`src/rtl/regbus_pkg.sv`:
```
// regbus_pkg: op/state encodings and default widths shared by the register-bus master
package regbus_pkg;
    localparam int ADDR_W_DEF = 2;
    localparam int DATA_W_DEF = 16;
    typedef enum logic [1:0] {OP_READ = 2'b00, OP_WRITE = 2'b01, OP_SETBITS = 2'b10, OP_CLEAR_ALL = 2'b11} op_e;
    typedef enum logic [2:0] {S_IDLE, S_RD, S_WR, S_CLR, S_RESP} state_e;
endpackage

```
`src/rtl/regbus_master.sv`:
```
// regbus_master: sequences READ/WRITE/SETBITS/CLEAR_ALL commands onto a single-cycle register bus
module regbus_master
    import regbus_pkg::*;
#(
    parameter int ADDR_W = ADDR_W_DEF,
    parameter int DATA_W = DATA_W_DEF
) (
    input  logic              clk,
    input  logic              rst,
    input  logic              cmd_valid,
    output logic              cmd_ready,
    input  logic [1:0]        cmd_op,
    input  logic [ADDR_W-1:0] cmd_addr,
    input  logic [DATA_W-1:0] cmd_data,
    output logic              rsp_valid,
    input  logic              rsp_ready,
    output logic [DATA_W-1:0] rsp_data,
    output logic              bus_sel,
    output logic              bus_wr,
    output logic [ADDR_W-1:0] bus_addr,
    output logic [DATA_W-1:0] bus_wdata,
    input  logic [DATA_W-1:0] bus_rdata,
    output logic              busy,
    output logic [7:0]        op_count
);
    state_e            state;
    op_e               op;
    logic [ADDR_W-1:0] idx;
    logic [DATA_W-1:0] mask;

    assign cmd_ready = rst && state == S_IDLE;
    assign busy      = state != S_IDLE;
    assign rsp_valid = state == S_RESP;

    always_ff @(posedge clk) begin
        if (!rst) begin
            state     <= S_IDLE;
            op        <= OP_READ;
            mask      <= '0;
            idx       <= '0;
            bus_sel   <= 1'b0;
            bus_wr    <= 1'b0;
            bus_addr  <= '0;
            bus_wdata <= '0;
            rsp_data  <= '0;
            op_count  <= '0;
        end else begin
            case (state)
                S_IDLE: if (cmd_valid) begin
                    op        <= op_e'(cmd_op);
                    mask      <= cmd_data;
                    idx       <= '0;
                    rsp_data  <= '0;
                    bus_sel   <= 1'b1;
                    // WRITE and CLEAR_ALL open with a write cycle, READ and SETBITS with a read
                    bus_wr    <= cmd_op[0];
                    bus_addr  <= cmd_op == OP_CLEAR_ALL ? '0 : cmd_addr;
                    bus_wdata <= cmd_op == OP_WRITE ? cmd_data : '0;
                    state     <= cmd_op == OP_WRITE ? S_WR : cmd_op == OP_CLEAR_ALL ? S_CLR : S_RD;
                end
                S_RD: begin
                    rsp_data  <= bus_rdata;
                    bus_sel   <= op == OP_SETBITS;
                    bus_wr    <= op == OP_SETBITS;
                    bus_addr  <= op == OP_SETBITS ? bus_addr : '0;
                    bus_wdata <= op == OP_SETBITS ? bus_rdata | mask : '0;
                    state     <= op == OP_SETBITS ? S_WR : S_RESP;
                end
                S_WR: begin
                    bus_sel   <= 1'b0;
                    bus_wr    <= 1'b0;
                    bus_addr  <= '0;
                    bus_wdata <= '0;
                    state     <= S_RESP;
                end
                S_CLR: if (idx == '1) begin
                    bus_sel   <= 1'b0;
                    bus_wr    <= 1'b0;
                    bus_addr  <= '0;
                    bus_wdata <= '0;
                    state     <= S_RESP;
                end else begin
                    idx       <= idx + ADDR_W'(1);
                    bus_addr  <= idx + ADDR_W'(1);
                end
                S_RESP: if (rsp_ready) begin
                    rsp_data  <= '0;
                    op_count  <= op_count + 8'd1;
                    state     <= S_IDLE;
                end
                default: state <= S_IDLE;
            endcase
        end
    end
endmodule

```
`config.mk`:
```
export PLATFORM = asap7
export DESIGN_NAME = regbus_master
export DESIGN_NICKNAME = d
export VERILOG_FILES = /design/src/rtl/regbus_pkg.sv /design/src/rtl/regbus_master.sv
export SDC_FILE = /design/constraint.sdc
export NUM_CORES = 1
export LEC_CHECK = 0
export BUFFER_PORTS_ARGS = -buffer_cell BUFx2_ASAP7_75t_R
export CAP_MARGIN = 20
export CORE_MARGIN = 0.75
export CORE_UTILIZATION = 54
export CORNER = BC
export DETAILED_ROUTE_END_ITERATION = 7
export HOLD_SLACK_MARGIN = 2.0
export PLACE_DENSITY = 0.85
export SLEW_MARGIN = 15
export SYNTH_ARGS = -nofsm -noshare
export SYNTH_HDL_FRONTEND = slang
export SYNTH_SLANG_ARGS = --single-unit
```
`constraint.sdc`:
```
# times in ps, capacitances in fF
create_clock -name clk -period 215 [get_ports clk]
set_clock_uncertainty 5 [all_clocks]
set_input_delay 32.25 -clock clk [delete_from_list [all_inputs] [get_ports clk]]
set_output_delay 32.25 -clock clk [all_outputs]
set_load 5 [all_outputs]
```
# ---- Word-level counts from Yosys, hierarchy flattened
# Cells that the tools add are included.
dict set report word_totals {
  regBits 67
  latch_bits 0
  ramBits 0
  romBits 0
  in_bits 40
  output_inout_bits 47
  word_cells 67
  n_memories 0
}
dict set report classes {
  n_addsub 2
  mul 0
  n_div 0
  n_lt_le_gt_ge 0
  eq_ne 13
  shifts 0
  mux 28
  n_bitwise 1
  reduce_logical 13
}
# op count
set op_table {}
lappend op_table {{$mux W16} 6}
lappend op_table {{$pmux W16 S4} 1}
lappend op_table {{$pmux W16 S3} 1}
lappend op_table {{$mux W2} 8}
lappend op_table {{$or A16 B16 Y16} 1}
lappend op_table {{$pmux W3 S5} 1}
lappend op_table {{$reduce_and A3 Y1} 5}
lappend op_table {{$mux W3} 4}
lappend op_table {{$add A8 B1 Y8 const B} 1}
lappend op_table {{$ne A2 B2 Y1 const B} 4}
lappend op_table {{$pmux W1 S4} 2}
lappend op_table {{$pmux W2 S4} 1}
lappend op_table {{$eq A2 B2 Y1 const B} 3}
lappend op_table {{$eq A3 B2 Y1 const B} 2}
lappend op_table {{$reduce_bool A3 Y1} 2}
lappend op_table {{$pmux W2 S2} 1}
lappend op_table {{$reduce_and A2 Y1} 2}
lappend op_table {{$reduce_bool A4 Y1} 1}
lappend op_table {{$eq A3 B1 Y1 const B} 1}
lappend op_table {{$eq A3 B3 Y1 const B} 1}
lappend op_table {{$logic_not A3 Y1} 1}
lappend op_table {{$mux W1} 3}
lappend op_table {{$add A2 B1 Y2 const B} 1}
lappend op_table {{$eq A2 B1 Y1 const B} 1}
lappend op_table {{other kinds (3)} 3}

# ---- Logic depth before layout (Yosys ltp)
# Gate-level depths: netlist of run 1.
dict set report depth {
  ltp_word 5
  mapped_depth 7
  mapped_depth_nobuf 4
}

# ---- Least setup slack after synthesis of run 1
# Ideal clock, no wire load.
dict set report synth_timing {
  kind {register -> output}
  start {register state[2]}
  end {output cmd_ready}
  arrival_ps 147.8
  required_ps 177.8
  path_slack_ps 29.9
  stages_incl_launch_ff 5
  n_path_buf 2
  path_cell_list {DFFHQNx1 BUFx2 AND3x1 BUFx2 AND2x2}
}
dict set report synth_between {
  elab_chain_cells 2
}
# item line_no
set synth_rtl {}
lappend synth_rtl {{from (decl)} regbus_master.sv:26} ;# state_e state;
lappend synth_rtl {{from (signal assigned)} regbus_master.sv:59} ;# state <= cmd_op == OP_WRITE ? S_WR : cmd_op == OP_CLEAR_ALL ? S_CLR : S_RD;
lappend synth_rtl {{from (signal assigned)} regbus_master.sv:67} ;# state <= op == OP_SETBITS ? S_WR : S_RESP;
lappend synth_rtl {{$logic_not A3 Y1} regbus_master.sv:31} ;# assign cmd_ready = rst && state == S_IDLE;
lappend synth_rtl {{$logic_and A1 B1 Y1} regbus_master.sv:31}
lappend synth_rtl {{to (decl)} regbus_master.sv:11} ;# output logic cmd_ready,
# No other way between the ends.

# ---- Final worst setup path of run 1
dict set report layout_timing {
  start {register state[2]}
  end {output busy}
}
dict set report layout_between {
  elab_chain_cells 1
}
# item line_no
set layout_rtl {}
lappend layout_rtl {{$reduce_bool A3 Y1} regbus_master.sv:32} ;# assign busy = state != S_IDLE;
lappend layout_rtl {{to (decl)} regbus_master.sv:23} ;# output logic busy,
# No other way between the ends.

==> results of run 1 <==
## layer usage
| metal | vias to the layer above | routed length, um |
|---|---|---|
| M4 | 62 | 103 |
| M7 | - | 0 |
| M6 | 0 | 0 |
| M5 | 0 | 43 |
| M1 | 1465 | - |
| M3 | 280 | 480 |
| M2 | 1961 | 345 |
## power groups by stage
| stage | clock network (mW) | registers (mW) | logic (mW) |
|---|---|---|---|
| after detailed placement | 0 | 0.691 | 0.685 |
| after global routing | 0.369 | 0.671 | 0.746 |
| after global placement | 0 | 0.690 | 0.676 |
| after floorplan | 0 | 0.680 | 0.593 |
| after CTS | 0.355 | 0.667 | 0.710 |
| final | 0.357 | 0.667 | 0.716 |
## Yosys cell counts
| cell type | n | area [um^2] |
|---|---|---|
| AND2x2 | 8 | 0.700 |
| AND2x4 | 1 | 0.146 |
| AND3x1 | 9 | 0.787 |
| AND4x1 | 1 | 0.102 |
| AND5x2 | 1 | 0.292 |
| AO21x1 | 41 | 3.59 |
| AO221x1 | 3 | 0.437 |
| AO32x1 | 19 | 2.22 |
| AOI21x1 | 2 | 0.233 |
| AOI22x1 | 2 | 0.292 |
| BUFx12f | 1 | 0.262 |
| BUFx2 | 17 | 1.24 |
| BUFx3 | 2 | 0.175 |
| BUFx4f | 1 | 0.117 |
| BUFx6f | 4 | 0.583 |
| DFFHQNx1 | 67 | 19.5 |
| INVx1 | 70 | 3.06 |
| NAND2x1 | 23 | 2.01 |
| NAND2x2 | 1 | 0.146 |
| NOR2x1 | 3 | 0.262 |
| OA211x2 | 39 | 4.55 |
| OA21x2 | 21 | 2.14 |
| OAI21x1 | 5 | 0.583 |
| OR2x2 | 1 | 0.0875 |
| OR3x1 | 5 | 0.437 |
| OR4x1 | 3 | 0.306 |
| OR5x1 | 2 | 0.233 |
| XNOR2x2 | 2 | 0.321 |
| XOR2x2 | 1 | 0.160 |
## how the worst max path moves through the flow
| stage | startpoint | endpoint | slack, ps | cells after the start |
|---|---|---|---|---|
| 6_report | state[2]$_SDFFE_PN0P_ | busy | 7 | 4 |
| 5_1_grt | state[2]$_SDFFE_PN0P_ | busy | 2 | 4 |
| 4_1_cts | state[2]$_SDFFE_PN0P_ | busy | 7 | 4 |
| 3_5_place_dp | state[0]$_SDFFE_PN0P_ | bus_wdata[6]$_SDFFE_PN0P_ | 19 | 5 |
| 3_3_place_gp | state[0]$_SDFFE_PN0P_ | bus_wdata[3]$_SDFFE_PN0P_ | 23 | 5 |
| 2_1_floorplan | state[2]$_SDFFE_PN0P_ | cmd_ready | 30 | 4 |
## logic make-up (layout without fill, tap and decap cells)
family	Yosys count	after routing	synth area share
AOI/OAI and AO/OA	132	132	0.312
xor gates and xnor gates	3	3	0.0107
buffers and inverters	95	222	0.121
DFF	67	67	0.434
and+or+nand+nor	58	58	0.122
## final cells by class
| cell class | count | area, um^2 | area share |
|---|---|---|---|
| clock buffer | 14 | 1.63 | 0.0289 |
| clock inverter | 2 | 0.146 | 0.00258 |
| inverter | 70 | 3.06 | 0.0542 |
| multi-input combinational | 193 | 20.0 | 0.355 |
| sequential | 67 | 19.6 | 0.346 |
| tap | 66 | 1.92 | 0.0341 |
| timing repair buffer | 136 | 10.1 | 0.179 |
## stage by stage
stage          area [um^2]  worst slack (ps)
6_report              56.5              7.45
5_1_grt               56.5              1.62
4_1_cts               56.0              6.95
3_5_place_dp          51.7              19.2
3_3_place_gp          51.7              23.0
2_1_floorplan         45.0              29.9
## registers in the layout, summed over array words and instances (netlist names)
signal     cells
rsp_data      16
state          3
idx            2
bus_sel        1
mask          16
bus_wdata     16
bus_wr         1
op             2
bus_addr       2
op_count       8
## repair_timing
action | in CTS | in global routing
endpoints found under the hold margin | 32 | 7
resized for setup | 3 | 0
setup buffers | 2 | 0
setup endpoints to repair | 2 | 0
hold buffers | 32 | 7
## worst max-delay path, stage by stage (launching register included)
cell	delay (ps)
DFFHQNx1	45
AND3x2	33
BUFx6f	20
INVx1	6
BUFx2	19
==> impl_results.md, run 1 <==
* Int Power at 1.12 mW
* Switching share of power at 0.354
* Worst-Skew Late Latency at 46 ps
* Util after Layout at 0.699
* Clock Tree Buf Depth at 2
* Slew margin rel. at 0.744
* Tot Pwr at 1.74 mW
* Hpwl dp at 655 um
* CP Class: reg2out
* Largest net degree at the start of global routing at 35
* Synth-to-layout area growth at 25.6%
* Mean Syn Cell Area at 0.127 um^2
* Non-filler instance count after layout at 548
* Data arrival, critical path at 170 ps
* Worst hold margin at 3.72 ps
* Die H at 10.6 um
* Count of cell types in the netlist at 29
* Nets@finish at 517
* Vias in the first global route at 3567
* Core Area at 80.8 um^2
* Port-buffer cells at 86
* Hold Path End: rsp_data[7]$_SDFFE_PN0P_
* CTS tree: done
* Rows at 33
* Initial DRC count at 161
* Combinational Power Share at 0.412
* Ant diodes at 0
* Sequential share of power at 0.383
* R2r setup slk at 24 ps
* #FFs+latches synth at 67
* Ports at 87
* Commonest cells after routing, fill and taps aside: BUFx2 (135), INVx1 (70), DFFHQNx1 (65), AO21x1 (41), OA211x2 (39)
* Htree depth at 3
* M4 GRT Util at 0.0312
* LEAKAGE at 34.5 nW
* Fill cell count at 428
* Die area at 113 um^2
* Mapped Nets at 395
* Worst Reg-to-Reg Cells at 6
* Avg WL per Cell at 1.77 um
* Fin crit period at 208 ps
* CP startpoint kind: register
* Total routed wirelength at 971 um
* Worst r2r dst: bus_wdata[7]$_SDFFE_PN0P_
* Antenna Nets Post-Route at 0
* Final setup violation count at 0
* Power Density at 30800 nW/um^2
* Post-synthesis sequential area ratio at 0.434
* Clock power share at 0.205
* DR DRC count at 0
* Total iterations of the first detailed-routing run at 3
* Reg2reg start: state[0]$_SDFFE_PN0P_
* RSZ-0062 raised after global routing: no
* Hold WC Path Type: in2reg
* Slew Limit Fails at 0
* Total gr overflow at 0
* FMAX at 4.82 GHz
* Drt via density at 6.88
* Worst Hold Launch: bus_rdata[7]
* CP Data Required Time at 178 ps
* Root buffer cell: BUFx2
* Gate Count Post-Synth at 355
* NetSw at 0.615 mW
* Number of max-cap violations at 0
* Crit Path Max Fanout at 9
* Worst hold stages at 3
* Worst Setup End Kind: primary output
* Setup_tns at 0 ps
* Most common cell after layout, fill and taps aside: BUFx2
* Final Cycle Share at 0.965
* M3 Use GR at 0.222
* Share of layout cells above drive strength 1 at 0.477
* CTS sink count at 67
* Synthesized cell area at 45.0 um^2
* Via count at 3768
* Clock slew at reported path FFs at 27 ps
* Die width at 10.6 um
* GRT Total Usage at 0.109
* Worst slew pin tran at 81.9 ps
* First-pass GRT wire length at 1600 um
* Worst vdd ir at 8470 uV
* Layer with the highest usage: M2
* Routing usage on M2 at 0.239
* Final Hold Viols at 0
* Ys Warns at 1
* Post-Place Cells at 491
* Number of CTS-inserted buffers at 9
* Outcome: completed
* Initial core utilization at 0.557
* GPL Wtd Cong at 0.529
Power figures use the tool's default switching activity.
==> run 2, diff against run 1 <==
--- a/config.mk
+++ b/config.mk
@@ -5,14 +5,16 @@
 export SDC_FILE = /design/constraint.sdc
 export NUM_CORES = 1
 export LEC_CHECK = 0
-export BUFFER_PORTS_ARGS = -buffer_cell BUFx2_ASAP7_75t_R
+export BUFFER_PORTS_ARGS = -buffer_cell BUFx4_ASAP7_75t_R
 export CAP_MARGIN = 20
+export CELL_PAD_IN_SITES_DETAIL_PLACEMENT = 1
+export CELL_PAD_IN_SITES_GLOBAL_PLACEMENT = 1
 export CORE_MARGIN = 0.75
-export CORE_UTILIZATION = 54
+export CORE_UTILIZATION = 42
 export CORNER = BC
 export DETAILED_ROUTE_END_ITERATION = 7
 export HOLD_SLACK_MARGIN = 2.0
-export PLACE_DENSITY = 0.85
+export PLACE_DENSITY = 0.87
 export SLEW_MARGIN = 15
 export SYNTH_ARGS = -nofsm -noshare
 export SYNTH_HDL_FRONTEND = slang
==> impl_results.md, run 2 (same netlist as run 1, synthesis figures left out) <==
* Outcome: completed
* Htree depth at 3
* Share of layout cells above drive strength 1 at 0.465
* Initial DRC count at 118
* FMAX at 4.87 GHz
* Core Area at 106 um^2
* Die H at 11.9 um
* Antenna Nets Post-Route at 0
* CP max-delay cell: DFFHQNx1
* Ant diodes at 0
* Total gr overflow at 0
* Cell Chain, Critical Path: AND3x4, BUFx6f, INVx1, BUFx4
* Worst r2r dst: bus_wdata[15]$_SDFFE_PN0P_
* Reg2reg start: state[2]$_SDFFE_PN0P_
* Power Density at 31200 nW/um^2
* Initial core utilization at 0.425
* Worst hold stages at 2
* Largest registers: bus_wdata x16, mask x16, rsp_data x16
* Synth-to-layout area growth at 31.1%
* Util after Layout at 0.558
* Crit Path Max Fanout at 8
* CP Class: reg2out
* Data arrival, critical path at 168 ps
* GRT Total Usage at 0.0957
* Clock slew at reported path FFs at 25 ps
* Final instance area at 59.0 um^2
* CP startpoint kind: register
* Worst path bufs/invs at 3
* GPL Wtd Cong at 0.510
* Tot Pwr at 1.84 mW
* Hold WC Path Type: in2reg
* Most common cell after layout, fill and taps aside: BUFx4
* Root buffer cell: BUFx2
* Slew margin rel. at 0.738
* Worst Hold Launch: cmd_data[12]
* Final Cycle Share at 0.955
* Fin crit period at 205 ps
* Final Hold Viols at 0
* Fill cell count at 763
* Die area at 140 um^2
* Worst Reg-to-Reg Cells at 5
* Port-buffer cells at 86
* Max stage delay on crit path at 46 ps
* Number of max-cap violations at 0
* Worst Setup SP: state[2]$_SDFFE_PN0P_
* Number of CTS-inserted buffers at 9
* Die width at 11.9 um
* Vias in the first global route at 3582
* Rows at 38
* DR DRC count at 0
* Worst-Skew Late Latency at 46 ps
* CP Data Required Time at 178 ps
* Hold Path End: mask[12]$_SDFFE_PN0P_
* Final setup violation count at 0
* First-pass GRT wire length at 1700 um
* RSZ-0062 raised after global routing: no
* Register area at 19.6 um^2
* Clock Tree Buf Depth at 2
* Commonest cells after routing, fill and taps aside: BUFx4 (86), INVx1 (70), DFFHQNx1 (65), AO21x1 (41), OA211x2 (39)
* Drt via density at 6.74
* LEAKAGE at 37.5 nW
* Via count at 3686
* Avg WL per Cell at 1.93 um
* CTS tree: done
* Total iterations of the first detailed-routing run at 4
* Setup_tns at 0 ps
* Hpwl dp at 723 um
* Delay-heaviest family, CP: flip-flops
* Placed inst area at 54.5 um^2
* Footprint of the multi-input gates at 20.1 um^2
* Worst vdd ir at 9730 uV
* Worst Setup End Kind: primary output
* Ports at 87
* CTS sink count at 67
* R2r setup slk at 14 ps
* Largest net degree at the start of global routing at 41
* Worst slew pin tran at 83.7 ps
* Slew Limit Fails at 0
* Nets@finish at 506
* Total routed wirelength at 1060 um
[run 2: through the flow]
stage | setup WS (ps) | hold slack, ps | instances
after detailed placement | 17.6 | 34.8 | 500
after global routing | 1.42 | 2.01 | 547
after floorplan | 29.9 | 29.9 | 355
after global placement | 21.7 | 34.4 | 500
after CTS | 0.884 | 2.72 | 535
final | 9.63 | 5.66 | 547
[run 2: worst max-delay path by stage]
stage / depth (start not counted) / end
after CTS: 4 / busy
final: 4 / busy
after global placement: 5 / bus_wdata[6]$_SDFFE_PN0P_
after global routing: 4 / rsp_valid
after detailed placement: 5 / bus_wdata[10]$_SDFFE_PN0P_
after floorplan: 4 / cmd_ready
[run 2: what timing repair did]
item / CTS / global route
setup buffers: 2 / 1
endpoints found under the hold margin: 17 / 11
gates resized for setup: 3 / 1
hold buffers: 17 / 11
setup endpoints to repair: 2 / 1
[run 2: cell type report]
type | instances | area share
clock buffers | 15 | 0.0336
clock inverters | 1 | 0.00124
inverters | 70 | 0.0519
multi-input cells | 193 | 0.341
flip-flops and latches | 67 | 0.332
well taps | 76 | 0.0376
repair buffers | 125 | 0.203
[run 2: routing by layer]
metal	wire length (um)	global-route usage	part of all wire
M2	404	0.218	0.38
M3	529	0.192	0.50
M4	83	0.0224	0.079
M5	39	0.0350	0.037
M6	0	0	0
M7	0	0	0
[run 2: power by group]
group	switching, mW	internal [mW]
clock network	0.176	0.230
registers	0.0461	0.621
logic	0.395	0.376
==> run 3, diff against run 2 <==
--- a/config.mk
+++ b/config.mk
@@ -6,9 +6,10 @@
 export NUM_CORES = 1
 export LEC_CHECK = 0
 export BUFFER_PORTS_ARGS = -buffer_cell BUFx4_ASAP7_75t_R
-export CAP_MARGIN = 20
+export CAP_MARGIN = 10
 export CELL_PAD_IN_SITES_DETAIL_PLACEMENT = 1
 export CELL_PAD_IN_SITES_GLOBAL_PLACEMENT = 1
+export CORE_ASPECT_RATIO = 0.75
 export CORE_MARGIN = 0.75
 export CORE_UTILIZATION = 42
 export CORNER = BC
==> impl_results.md, run 3 (same netlist as run 1, synthesis figures left out) <==
* GRT Total Usage at 0.0944
* FMAX at 4.85 GHz
* Total routed wirelength at 1070 um
* Hold WC Path Type: in2reg
* Drt via density at 6.85
* Worst slew pin tran at 83.4 ps
* Vias in the first global route at 3451
* Final setup violation count at 0
* CP max-delay cell: DFFHQNx2
* Ant diodes at 0
* Post-Place Cells at 493
* CP startpoint kind: register
* Die area at 141 um^2
* Number of max-cap violations at 0
* Register area at 19.6 um^2
* Synth-to-layout area growth at 27.9%
* CP Class: reg2out
* Footprint of the multi-input gates at 20.1 um^2
* Worst-Skew Late Latency at 46 ps
* Reg2reg start: state[0]$_SDFFE_PN0P_
* Fin crit period at 206 ps
* LEAKAGE at 36.7 nW
* Initial DRC count at 92
* Hpwl dp at 760 um
* Port-buffer cells at 86
* Share of layout cells above drive strength 1 at 0.459
* Total iterations of the first detailed-routing run at 4
* Worst vdd ir at 5390 uV
* Core Area at 103 um^2
* Data arrival, critical path at 169 ps
* Die width at 13.5 um
* Worst Hold Launch: rsp_ready
* RSZ-0062 raised after global routing: no
* Nets@finish at 499
* Antenna Nets Post-Route at 0
* Largest net degree at the start of global routing at 46
* Cell Chain, Critical Path: BUFx3, AND3x4, AND2x2, BUFx4
* Die H at 10.5 um
* CTS tree: done
* Clock Tree Buf Depth at 2
* Avg WL per Cell at 2.02 um
* Initial core utilization at 0.437
* CP Data Required Time at 178 ps
* Crit Path Max Fanout at 7
* GPL Wtd Cong at 0.544
* Worst Setup End Kind: primary output
* Setup_tns at 0 ps
* Total gr overflow at 0
* Non-filler instance count after layout at 528
* Number of CTS-inserted buffers at 9
* Htree depth at 3
* Worst Reg-to-Reg Cells at 6
* Commonest cells after routing, fill and taps aside: BUFx4 (95), INVx1 (70), DFFHQNx1 (64), AO21x1 (41), OA211x2 (39)
* Delay-heaviest family, CP: flip-flops
* Worst Setup SP: state[0]$_SDFFE_PN0P_
* Worst path bufs/invs at 2
* Clock slew at reported path FFs at 16 ps
* Worst hold stages at 3
* First-pass GRT wire length at 1680 um
* Largest registers: bus_wdata x16, mask x16, rsp_data x16
* Power Density at 30400 nW/um^2
* Via count at 3618
* Most common cell after layout, fill and taps aside: BUFx4
* Ports at 87
* CTS sink count at 67
* Final Cycle Share at 0.960
* DR DRC count at 0
* Max stage delay on crit path at 43 ps
* Outcome: completed
* Slew margin rel. at 0.739
* Fill cell count at 743
* Critical Path Stages at 4
* Final Hold Viols at 0
* Slew Limit Fails at 0
* Util after Layout at 0.558
* Rows at 32
* Root buffer cell: BUFx4
run 3: changes by cell type in the layout (fill, tap and decap cells not counted):
cell,before,now
BUFx12,3,0
BUFx4f,1,0
BUFx24,1,0
DFFHQNx2,2,3
BUFx6f,3,2
INVx3,1,2
BUFx2,38,21
BUFx3,8,14
BUFx4,86,95
DFFHQNx1,65,64
run 3: metrics by stage:
step / area, um^2 / total power, mW / hold slack, ps / worst slack (ps)
floorplan: 45.0 / 1.27 / 29.9 / 29.9
CTS: 57.4 / 1.75 / 4.34 / 0.0213
finish: 57.5 / 1.75 / 6.06 / 8.65
global placement: 54.5 / 1.43 / 33.8 / 22.7
global route: 57.5 / 1.80 / 3.54 / 1.70
detailed placement: 54.5 / 1.44 / 34.1 / 19.6
run 3: area by class of cell:
| cell class | instances | share of cell area |
|---|---|---|
| multi-input cells | 193 | 0.350 |
| inverters | 70 | 0.0532 |
| clock buffers | 14 | 0.0223 |
| flip-flops and latches | 67 | 0.340 |
| clock inverters | 2 | 0.00253 |
| well taps | 64 | 0.0324 |
| repair buffers | 118 | 0.199 |
run 3: worst paths after layout:
check,to,slack (ps)
max,cmd_ready,9
min,state[2]$_SDFFE_PN0P_,6
max reg2reg,bus_wdata[15]$_SDFFE_PN0P_,19
min reg2reg,op_count[6]$_SDFFE_PN0P_,35
run 3: repair_timing:
item / CTS / global route
hold buffers: 16 / 0
setup buffers: 3 / 0
endpoints found under the hold margin: 16 / 0
endpoints found under the setup margin: 2 / 1
gates resized for setup: 3 / 2
run 3: worst register-to-register path: stages (launching register included):
cell and delay [ps]:
DFFHQNx2 43, BUFx3 19, AND2x4 16, AO221x1 36, BUFx6f 28, AO21x1 25
OA211x2 22
run 3: metal layers:
| layer | wire, um | track usage | vias to the layer above |
|---|---|---|---|
| M7 | 0 | 0 | - |
| M6 | 0 | 0 | 0 |
| M5 | 41 | 0.0314 | 0 |
| M4 | 117 | 0.0439 | 47 |
| M3 | 479 | 0.176 | 229 |
| M2 | 426 | 0.212 | 1913 |
| M1 | - | - | 1429 |
run 3: report_power, final:
group	internal (mW)	leakage [nW]	switching (mW)
sequential	0.625	11.0	0.0475
combinational	0.377	24.7	0.400
clock	0.134	1.00	0.164
